**src/rtl/la_pkg.sv**
```systemverilog
// Shared definitions for the logic-analyser host sequencer: FSM states,
// command byte defaults and analyser config-byte field positions.
package la_pkg;

  typedef enum logic [3:0] {
    ST_IDLE,
    ST_GET_CFG,
    ST_GET_LH,
    ST_GET_LL,
    ST_ARM,
    ST_CAPTURE,
    ST_STOP,
    ST_DRAIN,
    ST_FLUSH,
    ST_DONE
  } la_state_e;

  localparam logic [7:0] HDR_BYTE_DEF   = 8'hA5;
  localparam logic [7:0] ABORT_BYTE_DEF = 8'h5A;

  localparam int unsigned CFG_RATE_MSB = 6;
  localparam int unsigned CFG_RATE_LSB = 4;
  localparam int unsigned CFG_EDGE     = 3;
  localparam int unsigned CFG_FREERUN  = 0;

  // States in which an abort byte from the host is honoured.
  function automatic logic abortable(input la_state_e st);
    return st inside {ST_GET_CFG, ST_GET_LH, ST_GET_LL, ST_ARM, ST_CAPTURE};
  endfunction

endpackage

```
**src/rtl/la_cmd_parser.sv**
```systemverilog
// Collects CFG / LEN_H / LEN_L bytes of a command frame while the top FSM
// walks the GET_* states, and judges the frame on its last byte.
module la_cmd_parser
  import la_pkg::*;
#(
  parameter int unsigned LEN_W      = 16,
  parameter logic [7:0]  ABORT_BYTE = ABORT_BYTE_DEF
) (
  input  logic             clk,
  input  logic             rst_n,
  input  la_state_e        state,
  input  logic             rx_valid,
  input  logic [7:0]       rx_data,
  output logic [7:0]       cfg,
  output logic [LEN_W-1:0] len,
  output logic             frame_ok,
  output logic             cmd_err
);

  logic [7:0] cfg_q, cfg_d;
  logic [7:0] len_h_q, len_h_d;
  logic [7:0] len_l_q, len_l_d;
  logic       cmd_err_q, cmd_err_d;
  logic       rx_take;

  always_comb begin
    cfg_d     = cfg_q;
    len_h_d   = len_h_q;
    len_l_d   = len_l_q;
    cmd_err_d = 1'b0;
    frame_ok  = 1'b0;
    // An abort byte is never taken as frame payload.
    rx_take   = rx_valid && (rx_data != ABORT_BYTE);
    case (state)
      ST_GET_CFG: if (rx_take) cfg_d = rx_data;
      ST_GET_LH:  if (rx_take) len_h_d = rx_data;
      ST_GET_LL: begin
        if (rx_take) begin
          len_l_d   = rx_data;
          frame_ok  = (cfg_q != 8'h00) && ({len_h_q, rx_data} != 16'h0000);
          cmd_err_d = !frame_ok;
        end
      end
      default: ;
    endcase
  end

  always_ff @(posedge clk or negedge rst_n) begin
    if (!rst_n) begin
      cfg_q     <= '0;
      len_h_q   <= '0;
      len_l_q   <= '0;
      cmd_err_q <= 1'b0;
    end else begin
      cfg_q     <= cfg_d;
      len_h_q   <= len_h_d;
      len_l_q   <= len_l_d;
      cmd_err_q <= cmd_err_d;
    end
  end

  assign cfg     = cfg_q;
  assign len     = LEN_W'({len_h_q, len_l_q});
  assign cmd_err = cmd_err_q;

endmodule

```
**src/rtl/la_capture_ctrl.sv**
```systemverilog
// Host-side sequencer: parses a command frame, arms the analyser, counts
// captured bytes, stops it, then drains the capture FIFO to UART TX.
module la_capture_ctrl
  import la_pkg::*;
#(
  parameter int unsigned LEN_W      = 16,
  parameter logic [7:0]  HDR_BYTE   = HDR_BYTE_DEF,
  parameter logic [7:0]  ABORT_BYTE = ABORT_BYTE_DEF,
  parameter int unsigned SETTLE     = 4
) (
  input  logic       clk,
  input  logic       rst_n,
  input  logic       rx_valid,
  input  logic [7:0] rx_data,
  output logic       cfg_valid,
  output logic [7:0] cfg_data,
  input  logic       cap_wen,
  input  logic       fifo_empty,
  output logic       fifo_rd_en,
  input  logic [7:0] fifo_rd_data,
  output logic       tx_valid,
  output logic [7:0] tx_data,
  input  logic       tx_ready,
  output logic       busy,
  output logic       done,
  output logic       cmd_err
);

  localparam int unsigned SW = $clog2(SETTLE + 1);

  la_state_e        state_q, state_d;
  logic [LEN_W-1:0] cap_cnt_q, cap_cnt_d;
  logic [LEN_W-1:0] lim_q, lim_d;
  logic [LEN_W-1:0] sent_cnt_q, sent_cnt_d;
  logic [LEN_W-1:0] rd_cnt_q, rd_cnt_d;
  logic [SW-1:0]    settle_q, settle_d;
  logic             cfg_valid_q, cfg_valid_d;
  logic [7:0]       cfg_data_q, cfg_data_d;
  logic             busy_q, busy_d;
  logic             done_q, done_d;
  logic             tx_valid_q, tx_valid_d;
  logic [7:0]       tx_data_q, tx_data_d;
  logic             skid_valid_q, skid_valid_d;
  logic [7:0]       skid_data_q, skid_data_d;
  logic             rd_pend_q, rd_pend_d;

  logic [7:0]       p_cfg;
  logic [LEN_W-1:0] p_len;
  logic             p_ok;
  logic             rx_abort;
  logic             accept;
  logic [1:0]       occ_after;
  logic [LEN_W-1:0] cap_inc;
  logic [LEN_W-1:0] target;

  la_cmd_parser #(
    .LEN_W      (LEN_W),
    .ABORT_BYTE (ABORT_BYTE)
  ) u_parser (
    .clk      (clk),
    .rst_n    (rst_n),
    .state    (state_q),
    .rx_valid (rx_valid),
    .rx_data  (rx_data),
    .cfg      (p_cfg),
    .len      (p_len),
    .frame_ok (p_ok),
    .cmd_err  (cmd_err)
  );

  always_comb begin
    state_d     = state_q;
    cap_cnt_d   = cap_cnt_q;
    lim_d       = lim_q;
    sent_cnt_d  = sent_cnt_q;
    rd_cnt_d    = rd_cnt_q;
    settle_d    = '0;
    cfg_valid_d = 1'b0;
    cfg_data_d  = cfg_data_q;
    fifo_rd_en  = 1'b0;

    rx_abort  = rx_valid && (rx_data == ABORT_BYTE) && abortable(state_q);
    cap_inc   = (cap_wen && (cap_cnt_q != '1)) ? cap_cnt_q + LEN_W'(1) : cap_cnt_q;
    target    = (cap_cnt_q < lim_q) ? cap_cnt_q : lim_q;
    accept    = tx_valid_q && tx_ready;
    occ_after = 2'(tx_valid_q) + 2'(skid_valid_q) + 2'(rd_pend_q) - 2'(accept);

    case (state_q)
      ST_IDLE: begin
        cap_cnt_d  = '0;
        sent_cnt_d = '0;
        rd_cnt_d   = '0;
        if (rx_valid && (rx_data == HDR_BYTE)) state_d = ST_GET_CFG;
      end
      ST_GET_CFG: if (rx_valid) state_d = ST_GET_LH;
      ST_GET_LH:  if (rx_valid) state_d = ST_GET_LL;
      ST_GET_LL:  if (rx_valid) state_d = p_ok ? ST_ARM : ST_IDLE;
      ST_ARM: begin
        cap_cnt_d  = '0;
        sent_cnt_d = '0;
        rd_cnt_d   = '0;
        lim_d      = p_len;
        state_d    = ST_CAPTURE;
      end
      ST_CAPTURE: begin
        cap_cnt_d = cap_inc;
        if (cap_inc >= lim_q) state_d = ST_STOP;
      end
      ST_STOP: begin
        cap_cnt_d = cap_inc;
        settle_d  = settle_q + SW'(1);
        if (settle_q == SW'(SETTLE - 1)) state_d = ST_DRAIN;
      end
      ST_DRAIN: begin
        // One more read only if its byte is sure to find room when it lands.
        fifo_rd_en = !fifo_empty && (rd_cnt_q < target) && (occ_after <= 2'd1);
        rd_cnt_d   = rd_cnt_q + LEN_W'(fifo_rd_en);
        sent_cnt_d = sent_cnt_q + LEN_W'(accept);
        if (sent_cnt_d == target) state_d = ST_FLUSH;
      end
      ST_FLUSH: begin
        fifo_rd_en = !fifo_empty;
        if (fifo_empty) state_d = ST_DONE;
      end
      ST_DONE: state_d = ST_IDLE;
      default: state_d = ST_IDLE;
    endcase

    // Abort drains whatever was captured: lift the limit so target = cap_cnt.
    if (rx_abort) begin
      state_d = ST_STOP;
      lim_d   = '1;
    end

    if (state_d == ST_ARM) begin
      cfg_valid_d = 1'b1;
      cfg_data_d  = p_cfg;
    end else if ((state_d == ST_STOP) && (state_q != ST_STOP)) begin
      cfg_valid_d = 1'b1;
      cfg_data_d  = '0;
    end

    busy_d = (state_d != ST_IDLE);
    done_d = (state_d == ST_DONE);

    rd_pend_d    = fifo_rd_en && (state_q == ST_DRAIN);
    tx_valid_d   = tx_valid_q;
    tx_data_d    = tx_data_q;
    skid_valid_d = skid_valid_q;
    skid_data_d  = skid_data_q;
    // Two-entry hand-off (tx reg + skid) so back-to-back reads give 1 byte/clk.
    if (!tx_valid_q || accept) begin
      if (skid_valid_q) begin
        tx_valid_d   = 1'b1;
        tx_data_d    = skid_data_q;
        skid_valid_d = rd_pend_q;
        if (rd_pend_q) skid_data_d = fifo_rd_data;
      end else if (rd_pend_q) begin
        tx_valid_d = 1'b1;
        tx_data_d  = fifo_rd_data;
      end else begin
        tx_valid_d = 1'b0;
      end
    end else if (rd_pend_q) begin
      skid_valid_d = 1'b1;
      skid_data_d  = fifo_rd_data;
    end
  end

  always_ff @(posedge clk or negedge rst_n) begin
    if (!rst_n) begin
      state_q      <= ST_IDLE;
      cap_cnt_q    <= '0;
      lim_q        <= '0;
      sent_cnt_q   <= '0;
      rd_cnt_q     <= '0;
      settle_q     <= '0;
      cfg_valid_q  <= 1'b0;
      cfg_data_q   <= '0;
      busy_q       <= 1'b0;
      done_q       <= 1'b0;
      tx_valid_q   <= 1'b0;
      tx_data_q    <= '0;
      skid_valid_q <= 1'b0;
      skid_data_q  <= '0;
      rd_pend_q    <= 1'b0;
    end else begin
      state_q      <= state_d;
      cap_cnt_q    <= cap_cnt_d;
      lim_q        <= lim_d;
      sent_cnt_q   <= sent_cnt_d;
      rd_cnt_q     <= rd_cnt_d;
      settle_q     <= settle_d;
      cfg_valid_q  <= cfg_valid_d;
      cfg_data_q   <= cfg_data_d;
      busy_q       <= busy_d;
      done_q       <= done_d;
      tx_valid_q   <= tx_valid_d;
      tx_data_q    <= tx_data_d;
      skid_valid_q <= skid_valid_d;
      skid_data_q  <= skid_data_d;
      rd_pend_q    <= rd_pend_d;
    end
  end

  assign cfg_valid = cfg_valid_q;
  assign cfg_data  = cfg_data_q;
  assign tx_valid  = tx_valid_q;
  assign tx_data   = tx_data_q;
  assign busy      = busy_q;
  assign done      = done_q;

endmodule

```
**config.mk**
```make
export PLATFORM = asap7
export DESIGN_NAME = la_capture_ctrl
export DESIGN_NICKNAME = d
export VERILOG_FILES = /design/src/rtl/la_pkg.sv /design/src/rtl/la_cmd_parser.sv /design/src/rtl/la_capture_ctrl.sv
export SDC_FILE = /design/constraint.sdc
export NUM_CORES = 1
export LEC_CHECK = 0
export BUFFER_PORTS_ARGS = -buffer_cell BUFx2_ASAP7_75t_R
export CORE_AREA = 1.2 1.2 15.5 18.5
export CORNER = TC
export CTS_CLUSTER_SIZE = 14
export DETAILED_ROUTE_END_ITERATION = 6
export DIE_AREA = 0 0 16.7 19.7
export HOLD_SLACK_MARGIN = 10.0
export PLACE_DENSITY = 0.78
export SKIP_LAST_GASP = 1
export SYNTH_ARGS = -nofsm -noshare
export SYNTH_HDL_FRONTEND = slang
export SYNTH_HIERARCHICAL = 1
export SYNTH_MINIMUM_KEEP_SIZE = 0
export SYNTH_SLANG_ARGS = --single-unit
export TNS_END_PERCENT = 1
```
**constraint.sdc**
```tcl
# times in ps, capacitances in fF
create_clock -name clk -period 1477 [get_ports clk]
set_input_delay 147.7 -clock clk [delete_from_list [all_inputs] [get_ports clk]]
set_output_delay 147.7 -clock clk [all_outputs]
set_load 5 [all_outputs]
```
Word-level counts from Yosys, hierarchy flattened
Index checks and enable logic that the tools add are counted.
{ "totals": {"regBits": 126, "input_bits": 22, "output_inout_bits": 22, "elab_cells": 119} }
{ "classes": {"addsub": 7, "n_lt_le_gt_ge": 4, "eq_ne": 19, "muxes": 38, "n_reduce_logical": 32} }
{ "ops": {"columns": ["cell", "count"], "rows": [
  ["16-bit one-hot mux with 2 select lines", 3],
  ["16-bit 2-to-1 mux", 4],
  ["8-bit 2-to-1 mux", 7],
  ["4-bit 2-to-1 mux", 9],
  ["4-bit one-hot mux with 9 select lines", 1],
  ["16-bit by 1-bit adder with 16-bit output", 2],
  ["16-bit < comparator", 2],
  ["4-bit by 3-bit equality test with 1-bit output, second input constant", 6],
  ["16-bit by 1-bit adder with 16-bit output, second input constant", 1],
  ["16-bit equality test", 1],
  ["16-bit >= comparator", 1],
  ["16-bit inequality test, second input constant", 1],
  ["16-bit nonzero test", 1],
  ["2-bit nonzero test", 6],
  ["1-bit logical AND", 11],
  ["1-bit 2-to-1 mux", 11],
  ["4-bit by 2-bit equality test with 1-bit output, second input constant", 2],
  ["4-bit equality test, second input constant", 2],
  ["8-bit by 7-bit equality test with 1-bit output, second input constant", 1],
  ["8-bit equality test, second input constant", 1],
  ["8-bit by 7-bit inequality test with 1-bit output, second input constant", 1],
  ["2-bit AND reduction", 4],
  ["8-bit nonzero test", 1],
  ["3-bit 2-to-1 mux", 2],
  ["other kinds (16)", 19]
]} }

Longest topological paths before layout
Gate-level depths: netlist (run 1).
{ "depth": {"word_depth": 12, "ltp_mapped": 17, "ltp_nobuf": 14} }

Cells and area by module
Netlist (run 1), hierarchy kept.
{ "modules_own_cells": {"columns": ["mod", "n_inst", "cells_per_inst", "area_per_inst_um2", "seq_area_each_um2"], "rows": [
  ["la_capture_ctrl", 1, 877, 114.307, 38.287],
  ["la_cmd_parser", 1, 128, 18.065, 9.477]
]} }

Worst setup path after synthesis (run 1)
No wires, ideal clock.
{ "synth_timing": {"path_type": "register to output", "from": "register cap_cnt_q[5]", "to": "output fifo_rd_en", "t_arrival_ps": 496.1, "t_required_ps": 1329.3, "setup_slack_ps": 833.2, "stages_incl_launch_ff": 15, "n_path_buf": 2, "path_cell_list": "DFFASRHQNx1 > INVx1 > AO22x1 > OA211x2 > OA22x2 > OA21x2 > BUFx2 > OR3x1 > AO21x1 > AO221x1 > OR3x1 > AO221x1 > BUFx2 > AND2x2 > AO21x1"} }
{ "synth_between": {"elab_chain_cells": 6} }
{ "synth_lines": {"columns": ["element", "line", "source"], "rows": [
  ["start: declaration", "la_capture_ctrl.sv:32", "logic [LEN_W-1:0] cap_cnt_q, cap_cnt_d;"],
  ["start signal: assignment", "la_capture_ctrl.sv:189", "cap_cnt_q <= cap_cnt_d;"],
  ["16-bit < comparator", "la_capture_ctrl.sv:84", "target = (cap_cnt_q < lim_q) ? cap_cnt_q : lim_q;"],
  ["16-bit 2-to-1 mux *", "la_capture_ctrl.sv:84", null],
  ["16-bit < comparator *", "la_capture_ctrl.sv:116", "fifo_rd_en = !fifo_empty && (rd_cnt_q < target) && (occ_after <= 2'd1);"],
  ["1-bit logical AND * (2 in series)", "la_capture_ctrl.sv:116", null],
  ["1-bit one-hot mux with 2 select lines *", "la_capture_ctrl.sv:88", "case (state_q)"],
  ["end: declaration", "la_capture_ctrl.sv:19", "output logic fifo_rd_en,"]
]} }
Every way passes the cells marked *; elsewhere a longest branch is shown, timed or not.

Worst setup path after layout (run 1)
{ "layout_timing": {"from": "register cap_cnt_q[11]", "to": "output fifo_rd_en"} }
The elaborated chain is that of the path after synthesis.

==> impl_metrics.env, run 1 <==
export IMPL_hpwl_mm=1.97
export IMPL_clk_latency_ps=86
export IMPL_crit_fanout=21
export IMPL_m3_wirelength_mm=1.45
export IMPL_grt_max_degree=66
export IMPL_first_pass_iters=4
export IMPL_dieWidth_um=16.7
export IMPL_ctsResizeCount=0
export IMPL_power_leakage_uw=0.115
export IMPL_netlist_area_leader_share=0.361
export IMPL_hold_viol_final=0
export IMPL_die_y_um=19.7
export IMPL_grt_pass1_wl_mm=4.24
export IMPL_cts_root_buf="BUFx4"
export IMPL_remaining_drc_errors=0
export IMPL_synth_warnings=33
export IMPL_power_total_uw=435
export IMPL_initial_core_util=0.546
export IMPL_drt_iter0_markers=262
export IMPL_grt_pass1_vias=8446
export IMPL_antenna_diode_count=0
export IMPL_end_kind="primary output"
export IMPL_avgSynthCellArea_sq_um=0.132
export IMPL_wl_per_cell_um=2.08
export IMPL_nets=1158
export IMPL_cts_sinks=126
export IMPL_area_growth_pct=10.1
export IMPL_max_stage_delay_ps=89
export IMPL_wl_m2_um=945
export IMPL_grt_ovfl_total=0
export IMPL_fmax_mhz=1240
export IMPL_slew_headroom=0.320
export IMPL_clock_path_buffers=2
export IMPL_cts_setup_buffers=0
export IMPL_die_area_sq_um=329
export IMPL_num_rows=63
export IMPL_route_m4_wl_um=209
export IMPL_ys_seq_area_frac=0.361
export IMPL_cpMaxStageDelayCell="DFFASRHQNx1"
export IMPL_fin_skew_ps=5.81
export IMPL_cpLargestDelayFamily="compound AO/OA/AOI/OAI gates"
export IMPL_htreeDepth=4
export IMPL_yosys_cell_types_count=48
export IMPL_drt_antenna_violating_nets=0
export IMPL_synth_area_sq_um=132
export IMPL_track_usage=0.0987
export IMPL_hold_path_class="reg -> reg"
export IMPL_cts_made_buffers=17
export IMPL_synth_seq_cells=126
export IMPL_path_cells="INVx2 -> NAND2x1 -> AND3x1 -> AO32x1 -> AOI21x1 -> NAND2x1 -> OA21x2 -> AO221x1 -> OR3x1 -> AO221x1 -> AND2x2 -> AO21x1 -> BUFx2"
export IMPL_ir_drop_mv=1.07
export IMPL_ios=44
export IMPL_min_period_ps=810
export IMPL_vias=9608
export IMPL_routabilityCongestion=0.605
export IMPL_rsz0062_at_grt="no"
export IMPL_critPathKind="reg -> out"
export IMPL_cap_violations=0
export IMPL_required_ps=1329
export IMPL_path_clk_slew_ps=15
export IMPL_synth_area_leaders="DFFASRHQNx1 (36%), AO21x1 (6.1%), OA21x2 (5.2%)"
export IMPL_coreArea_sq_um=242
export IMPL_setup_viol=0
export IMPL_final_core_util=0.601
export IMPL_netlist_instances=1005
export IMPL_fin_crit_sh=0.548
export IMPL_drive_above_1_share=0.267
export IMPL_outcome="completed"
export IMPL_cellPowerDensity_nw_per_um2=2980
export IMPL_post_drt_via_cell_ratio=7.54
export IMPL_port_buffers=43
export IMPL_wl_mm=2.66
export IMPL_tightest_slew_ps=218
export IMPL_final_max_slew_viol_count=0
export IMPL_netlist_top_cell_by_area="DFFASRHQNx1"
export IMPL_start_kind="flip-flop"
export IMPL_path_buf_inv=2
export IMPL_cts_tree="built"
export IMPL_cp_arrival_ps=662
export IMPL_fin_setup_tns_ps=0
export IMPL_postCtsHoldBufs=0
synthesized netlist by cell type, drive strengths merged:
| library cell | instances |
|---|---|
| DFFASRHQN | 126 |
| INV | 119 |
| AO21 | 100 |
| NOR2 | 68 |
| OA21 | 68 |
| NAND2 | 60 |
| BUF | 57 |
| OR3 | 53 |
| AND3 | 52 |
| XNOR2 | 39 |
| OAI21 | 35 |
| OR4 | 25 |
| AND2 | 23 |
| OA211 | 23 |
| AND4 | 22 |
| OR2 | 21 |
| AOI21 | 15 |
| OR5 | 10 |
| XOR2 | 10 |
| AO31 | 9 |
| AO32 | 8 |
| MAJ | 8 |
| NOR3 | 7 |
| OAI22 | 7 |
| AND5 | 6 |
| AO22 | 6 |
| AO221 | 5 |
| OA22 | 5 |
| NAND3 | 4 |
| AOI211 | 3 |
| AOI22 | 3 |
| OA222 | 2 |
| TIEHI | 2 |
| AO211 | 1 |
| OA221 | 1 |
| OA31 | 1 |
| OA33 | 1 |
area by class of cell:
| cell class | count | area, sq um |
|---|---|---|
| tie | 126 | 5.51 |
| clock buffer | 23 | 4.20 |
| multi-input combinational | 701 | 74.8 |
| tap | 126 | 3.67 |
| fill | 1331 | 96.8 |
| sequential | 126 | 47.8 |
| inverter | 119 | 5.31 |
| timing repair buffer | 45 | 3.32 |
| clock inverter | 9 | 1.11 |
cells in the final DEF (no fill, tap or decap), drive strengths merged, types with 10 or more instances in the layout:
cell type	count
INV	127
DFFASRHQN	126
TIEHI	126
AO21	100
OA21	68
NOR2	68
BUF	68
NAND2	60
OR3	53
AND3	52
XNOR2	39
OAI21	35
OR4	25
AND2	23
OA211	23
AND4	22
OR2	21
AOI21	15
XOR2	10
OR5	10
per-layer routing:
layer / track usage / up-vias / share of wire
M7: 0 / - / 0
M6: 0 / 0 / 0
M5: 0.0207 / 0 / 0.019
M4: 0.0222 / 48 / 0.079
M3: 0.219 / 531 / 0.55
M2: 0.215 / 5392 / 0.36
M1: - / 3637 / -
power breakdown:
| part | leakage (uW) | switching, uW | internal, uW |
|---|---|---|---|
| clock | 0.00727 | 45.8 | 61.3 |
| sequential | 0.0206 | 26.2 | 116 |
| combinational | 0.0870 | 104 | 81.5 |
| total | 0.115 | 176 | 259 |
worst register-to-register path, stage delays in order (launching register included):
cell and delay (ps):
DFFASRHQNx1 89, INVx2 27, NAND2x1 27, AND3x1 29, AO32x1 37, AOI21x1 68, NAND2x1 55, OA21x2 45
AO221x1 36, OR3x1 28, AO221x1 49, NAND2x1 65, OR3x1 40, AND3x1 28
stage by stage:
stage | setup slack [ps] | cells | hold WS (ps) | instance area [sq um]
2_1_floorplan | 833 | 1129 | 56.0 | 138
3_3_place_gp | 769 | 1243 | 57.7 | 140
3_5_place_dp | 764 | 1243 | 58.3 | 140
4_1_cts | 670 | 1275 | 57.9 | 146
5_1_grt | 645 | 1275 | 59.2 | 146
6_report | 667 | 1275 | 57.4 | 146
sequential cells by signal, indices dropped and copies added, names as in the netlist, 4 cells and up:
register / count
cap_cnt_q: 16
cfg_data: 8
lim_q: 16
rd_cnt_q: 16
sent_cnt_q: 16
skid_data_q: 8
state_q: 4
tx_data: 8
u_parser/cfg: 8
u_parser/len_h_q: 8
u_parser/len_l_q: 8
kinds of logic after synthesis:
group,Yosys count,synth area share
AO/OA/AOI/OAI,293,0.247
XOR/XNOR,49,0.0594
adder cells (fa/ha/maj),8,0.00793
buffers and inverters,176,0.0731
flip-flops,126,0.361
other,2,0.000661
AND/OR/NAND/NOR,351,0.251
path summary, 6_finish.rpt:
path / start / endpoint / slack, ps / depth (start not counted)
setup / recovery: cap_cnt_q[11]$_DFFE_PN0P_ / fifo_rd_en / 667 / 13
hold / removal: tx_data[4]$_DFFE_PN0P_ / tx_data[4]$_DFFE_PN0P_ / 57 / 1
setup reg to reg: cap_cnt_q[11]$_DFFE_PN0P_ / rd_cnt_q[8]$_DFFE_PN0P_ / 834 / 13
hold reg to reg: tx_data[4]$_DFFE_PN0P_ / tx_data[4]$_DFFE_PN0P_ / 57 / 1
max in group asynchronous: rst_n / u_parser/cfg[2]$_DFFE_PN0P_ / 1209 / 2
min in group asynchronous: rst_n / cap_cnt_q[1]$_DFFE_PN0P_ / 90 / 1
(Power assumes the default switching activity.)
==> run 2, diff against run 1 <==
clock period = 760 ps   (was 1477 ps; I/O delays follow)
==> run 2 against run 1 <==
Compared with the run above:
- worst hold slack worse by 42 ps
- clock-buffer cell count is 4 lower
- flip-flop and latch count unchanged
- die area did not move
- global-route usage about the same
- clock power rose by 84%
- routed wire length increased by 0.49%
- largest cell class unchanged
- largest power group unchanged
==> impl_metrics.env, run 2 (synthesized netlist as in run 1, its figures left out) <==
export IMPL_dieWidth_um=16.7
export IMPL_area_growth_pct=10.6
export IMPL_cts_made_buffers=17
export IMPL_final_core_util=0.604
export IMPL_post_drt_via_cell_ratio=7.55
export IMPL_min_period_ps=731
export IMPL_final_max_slew_viol_count=0
export IMPL_fin_crit_sh=0.961
export IMPL_grt_ovfl_total=0
export IMPL_path_clk_slew_ps=15
export IMPL_cpMaxStageDelayCell="DFFASRHQNx1"
export IMPL_fin_setup_tns_ps=0
export IMPL_remaining_drc_errors=0
export IMPL_hpwl_mm=1.96
export IMPL_rsz0062_at_grt="no"
export IMPL_wl_mm=2.67
export IMPL_place_ws_ps=118
export IMPL_cp_endpoint="fifo_rd_en"
export IMPL_htreeDepth=4
export IMPL_num_rows=63
export IMPL_crit_start="cap_cnt_q[5]$_DFFE_PN0P_"
export IMPL_fmax_mhz=1370
export IMPL_cp_arrival_ps=655
export IMPL_setup_viol=0
export IMPL_layout_setup_ws_ps=29.3
export IMPL_crit_fanout=21
export IMPL_mostFrequentLayoutCells="DFFASRHQNx1 (126), TIEHIx1 (126), INVx1 (116)"
export IMPL_r2r_start="lim_q[15]$_DFFE_PN0P_"
export IMPL_port_buffers=43
export IMPL_die_y_um=19.7
export IMPL_power_leakage_uw=0.115
export IMPL_cts_tree="built"
export IMPL_path_cells="INVx1 -> AO22x1 -> OA211x2 -> OA22x2 -> OAI21x1 -> NAND2x1 -> OA21x2 -> AO221x1 -> OR3x1 -> AO221x1 -> AND2x2 -> AO21x1 -> BUFx2"
export IMPL_clock_path_buffers=2
export IMPL_cp_common_cell="AO221x1"
export IMPL_ir_drop_mv=2.37
export IMPL_routabilityCongestion=0.596
export IMPL_track_usage=0.0984
export IMPL_hold_path_class="in -> async"
export IMPL_reg2reg_slack_ps=124
export IMPL_first_pass_iters=4
export IMPL_grt_max_degree=97
export IMPL_drt_iter0_markers=254
export IMPL_postLayoutCellArea_sq_um=146
export IMPL_vias=9683
export IMPL_nets=1168
export IMPL_die_area_sq_um=329
export IMPL_required_ps=684
export IMPL_n_fill_cell=1307
export IMPL_max_stage_delay_ps=69
export IMPL_critPathKind="reg -> out"
export IMPL_drive_above_1_share=0.271
export IMPL_clk_latency_ps=86
export IMPL_outcome="completed"
export IMPL_cts_root_buf="BUFx4"
export IMPL_timing_rr_end="busy$_DFF_PN0_"
export IMPL_ios=44
export IMPL_worstRegToRegCells=13
export IMPL_cts_sinks=126
export IMPL_antenna_diode_count=0
export IMPL_fin_skew_ps=5.68
export IMPL_cap_violations=0
export IMPL_coreArea_sq_um=242
export IMPL_tightest_slew_ps=291
export IMPL_dpl_cell_area_sq_um=141
export IMPL_cellPowerDensity_nw_per_um2=5700
export IMPL_end_kind="primary output"
export IMPL_slew_headroom=0.0908
export IMPL_power_total_uw=835
export IMPL_grt_pass1_vias=8615
export IMPL_initial_core_util=0.546
export IMPL_grt_pass1_wl_mm=4.23
export IMPL_wl_per_cell_um=2.08
export IMPL_ctsResizeCount=0
export IMPL_drt_antenna_violating_nets=0
export IMPL_hold_viol_final=0
export IMPL_start_kind="flip-flop"
## run 2: changes by cell type in the layout (fill, tap and decap cells not counted)
cell	before	now
CKINVDCx5p33	1	2
BUFx6f	0	1
BUFx10	19	17
INVx4	3	6
AOI21x1	15	16
BUFx2	45	50
INVx5	2	1
BUFx8	0	1
INVx3	2	3
INVx6	3	1
## run 2: report_power, final
group | internal (uW) | switching (uW)
Combinational | 159 | 202
Sequential | 226 | 51.2
Clock | 109 | 87.9
Total | 494 | 341
## run 2: final cells by class
type                            count  area [sq um]  share of cell area
Clock buffer                       19          3.75              0.0256
Multi-Input combinational cell    702          75.0               0.512
Tie cell                          126          5.51              0.0376
Inverter                          119          5.31              0.0362
Clock inverter                     11          1.43             0.00976
Tap cell                          126          3.67              0.0251
Timing Repair Buffer               54          4.05              0.0277
Sequential cell                   126          47.8               0.326
## run 2: worst max-delay path: cells and delay by family (launching register included)
| kind | cells | cell delay, ps |
|---|---|---|
| buf+inv | 2 | 66 |
| flops | 1 | 69 |
| compound gates | 8 | 321 |
| simple gates | 3 | 107 |
## run 2: through the flow
stage          hold WS [ps]  instances
6_report               15.9       1283
5_1_grt                10.5       1283
4_1_cts                10.2       1277
3_5_place_dp           58.3       1244
3_3_place_gp           57.8       1244
2_1_floorplan          54.8       1129
## run 2: worst min-delay path by stage
stage	to	slack, ps	cells past startpoint	startpoint
2_1_floorplan	busy$_DFF_PN0_	55	0	rst_n
3_3_place_gp	tx_data[2]$_DFFE_PN0P_	58	1	tx_data[2]$_DFFE_PN0P_
3_5_place_dp	tx_data[6]$_DFFE_PN0P_	58	1	tx_data[6]$_DFFE_PN0P_
4_1_cts	done$_DFF_PN0_	10	2	fifo_empty
5_1_grt	skid_data_q[2]$_DFFE_PN0P_	11	2	fifo_rd_data[2]
6_report	cap_cnt_q[1]$_DFFE_PN0P_	16	2	rst_n
## run 2: layer usage
layer  global-route usage  wire length (um)
M2                  0.211               940
M3                  0.218              1450
M4                 0.0218               214
M5                 0.0259                62
M6                      0                 0
M7                      0                 0
## run 2: timing repair
action	CTS	global route
hold buffers	3	5
setup buffers	0	0
endpoints found under the hold margin	32	5
endpoints found under the setup margin	0	1
==> run 3, diff against run 2 <==
CORE_AREA = 0.5 0.5 14.8 17.8   (was 1.2 1.2 15.5 18.5)
DIE_AREA = 0 0 15.3 18.3   (was 0 0 16.7 19.7)
==> run 3 against run 2 <==
Compared with the run above:
- sequential share of layout area increased by 0.069 points
- critical endpoint unchanged
- sequential power about the same
- clock-buffer cell count increased by 4
- worst setup slack improved by 3.7 ps
- via count decreased by 0.50%
- power increased by 0.66%
==> impl_metrics.env, run 3 (synthesized netlist as in run 1, its figures left out) <==
export IMPL_first_pass_iters=4
export IMPL_num_rows=63
export IMPL_power_leakage_uw=0.116
export IMPL_hold_viol_final=0
export IMPL_cellPowerDensity_nw_per_um2=5750
export IMPL_grt_ovfl_total=0
export IMPL_r2r_start="lim_q[11]$_DFFE_PN0P_"
export IMPL_cap_violations=0
export IMPL_nets=1168
export IMPL_fin_cells=1283
export IMPL_setup_viol=0
export IMPL_cts_root_buf="BUFx4"
export IMPL_ir_drop_mv=1.90
export IMPL_path_cells="INVx1 -> AO22x1 -> OA211x2 -> OA22x2 -> OAI21x1 -> NAND2x1 -> OA21x2 -> AO221x1 -> OR3x1 -> AO221x1 -> AND2x2 -> AO21x1 -> BUFx2"
export IMPL_hpwl_mm=1.92
export IMPL_hold_path_class="in -> async"
export IMPL_initial_core_util=0.546
export IMPL_cpMaxStageDelayCell="DFFASRHQNx1"
export IMPL_postLayoutCellArea_sq_um=146
export IMPL_cts_setup_buffers=0
export IMPL_drive_above_1_share=0.271
export IMPL_grt_max_degree=68
export IMPL_crit_cells=13
export IMPL_holdWs_ps=9.03
export IMPL_max_stage_delay_ps=69
export IMPL_routabilityCongestion=0.577
export IMPL_worstRegToRegCells=14
export IMPL_crit_fanout=21
export IMPL_required_ps=684
export IMPL_fin_setup_tns_ps=0
export IMPL_final_core_util=0.603
export IMPL_port_buffers=43
export IMPL_htreeDepth=4
export IMPL_ctsResizeCount=0
export IMPL_post_drt_via_cell_ratio=7.51
export IMPL_antenna_diode_count=0
export IMPL_vias=9635
export IMPL_cts_made_buffers=17
export IMPL_die_y_um=18.3
export IMPL_fin_crit_sh=0.957
export IMPL_dpl_cell_area_sq_um=141
export IMPL_clock_path_buffers=2
export IMPL_grt_pass1_vias=8512
export IMPL_slew_headroom=0.245
export IMPL_area_growth_pct=10.4
export IMPL_crit_start="cap_cnt_q[5]$_DFFE_PN0P_"
export IMPL_drt_antenna_violating_nets=0
export IMPL_path_clk_slew_ps=15
export IMPL_critPathKind="reg -> out"
export IMPL_wl_per_cell_um=2.04
export IMPL_n_fill_cell=1319
export IMPL_fin_skew_ps=8.97
export IMPL_outcome="completed"
export IMPL_final_max_slew_viol_count=0
export IMPL_tightest_slew_ps=242
export IMPL_remaining_drc_errors=0
export IMPL_fmax_mhz=1380
export IMPL_grt_pass1_wl_mm=4.17
export IMPL_coreArea_sq_um=242
export IMPL_dieWidth_um=15.3
export IMPL_rsz0062_at_grt="no"
export IMPL_cts_tree="built"
export IMPL_ios=44
export IMPL_min_period_ps=727
export IMPL_die_area_sq_um=280
export IMPL_end_kind="primary output"
export IMPL_wl_mm=2.62
export IMPL_mostFrequentLayoutCells="DFFASRHQNx1 (126), TIEHIx1 (126), INVx1 (116)"
export IMPL_start_kind="flip-flop"
export IMPL_cp_common_cell="AO221x1"
export IMPL_cp_arrival_ps=651
export IMPL_cpLargestDelayFamily="compound AO/OA/AOI/OAI gates"
export IMPL_clk_latency_ps=88
export IMPL_track_usage=0.115
export IMPL_path_buf_inv=2
export IMPL_drt_iter0_markers=331
export IMPL_cts_sinks=126
export IMPL_dp_cells=1244
## run 3: final cells by class
cell class | instances | area [sq um] | area share
Tie cell | 126 | 5.51 | 0.0377
Inverter | 119 | 5.31 | 0.0363
Clock buffer | 23 | 4.27 | 0.0292
Tap cell | 126 | 3.67 | 0.0251
Clock inverter | 7 | 0.656 | 0.00449
Multi-Input combinational cell | 702 | 75.0 | 0.513
Timing Repair Buffer | 54 | 3.99 | 0.0273
Sequential cell | 126 | 47.8 | 0.327
## run 3: metal layers
layer  up-vias  global-route usage  routed length, um  share of wire
M1        3657                   -                  -              -
M2        5389               0.269                937           0.36
M3         541               0.247               1430           0.55
M4          48              0.0208                207          0.079
M5           0              0.0246                 42          0.016
M6           0                   0                  0              0
M7           -                   0                  0              0
## run 3: per-stage QoR
step	worst slack (ps)	power, uW
2_1_floorplan	183	590
3_3_place_gp	126	634
3_5_place_dp	120	638
4_1_cts	29.1	840
5_1_grt	4.18	867
6_report	33.0	841
## run 3: what timing repair did
| item | CTS | global route |
|---|---|---|
| hold buffers | 1 | 7 |
| endpoints found under the hold margin | 1 | 7 |
| setup endpoints to repair | 0 | 1 |
## run 3: final timing paths
check	endpoint	slack, ps
min	cfg_data[5]$_DFFE_PN0P_	9
min reg2reg	tx_data[7]$_DFFE_PN0P_	58
max in group asynchronous	rd_cnt_q[3]$_DFFE_PN0P_	554
max	fifo_rd_en	33
min in group clk	u_parser/len_l_q[4]$_DFFE_PN0P_	24
max reg2reg	busy$_DFF_PN0_	126
## run 3: power by group
group          switching [uW]  leakage (uW)  internal, uW
sequential               50.8        0.0206           226
clock                    83.9       0.00705           119
combinational             202        0.0879           159
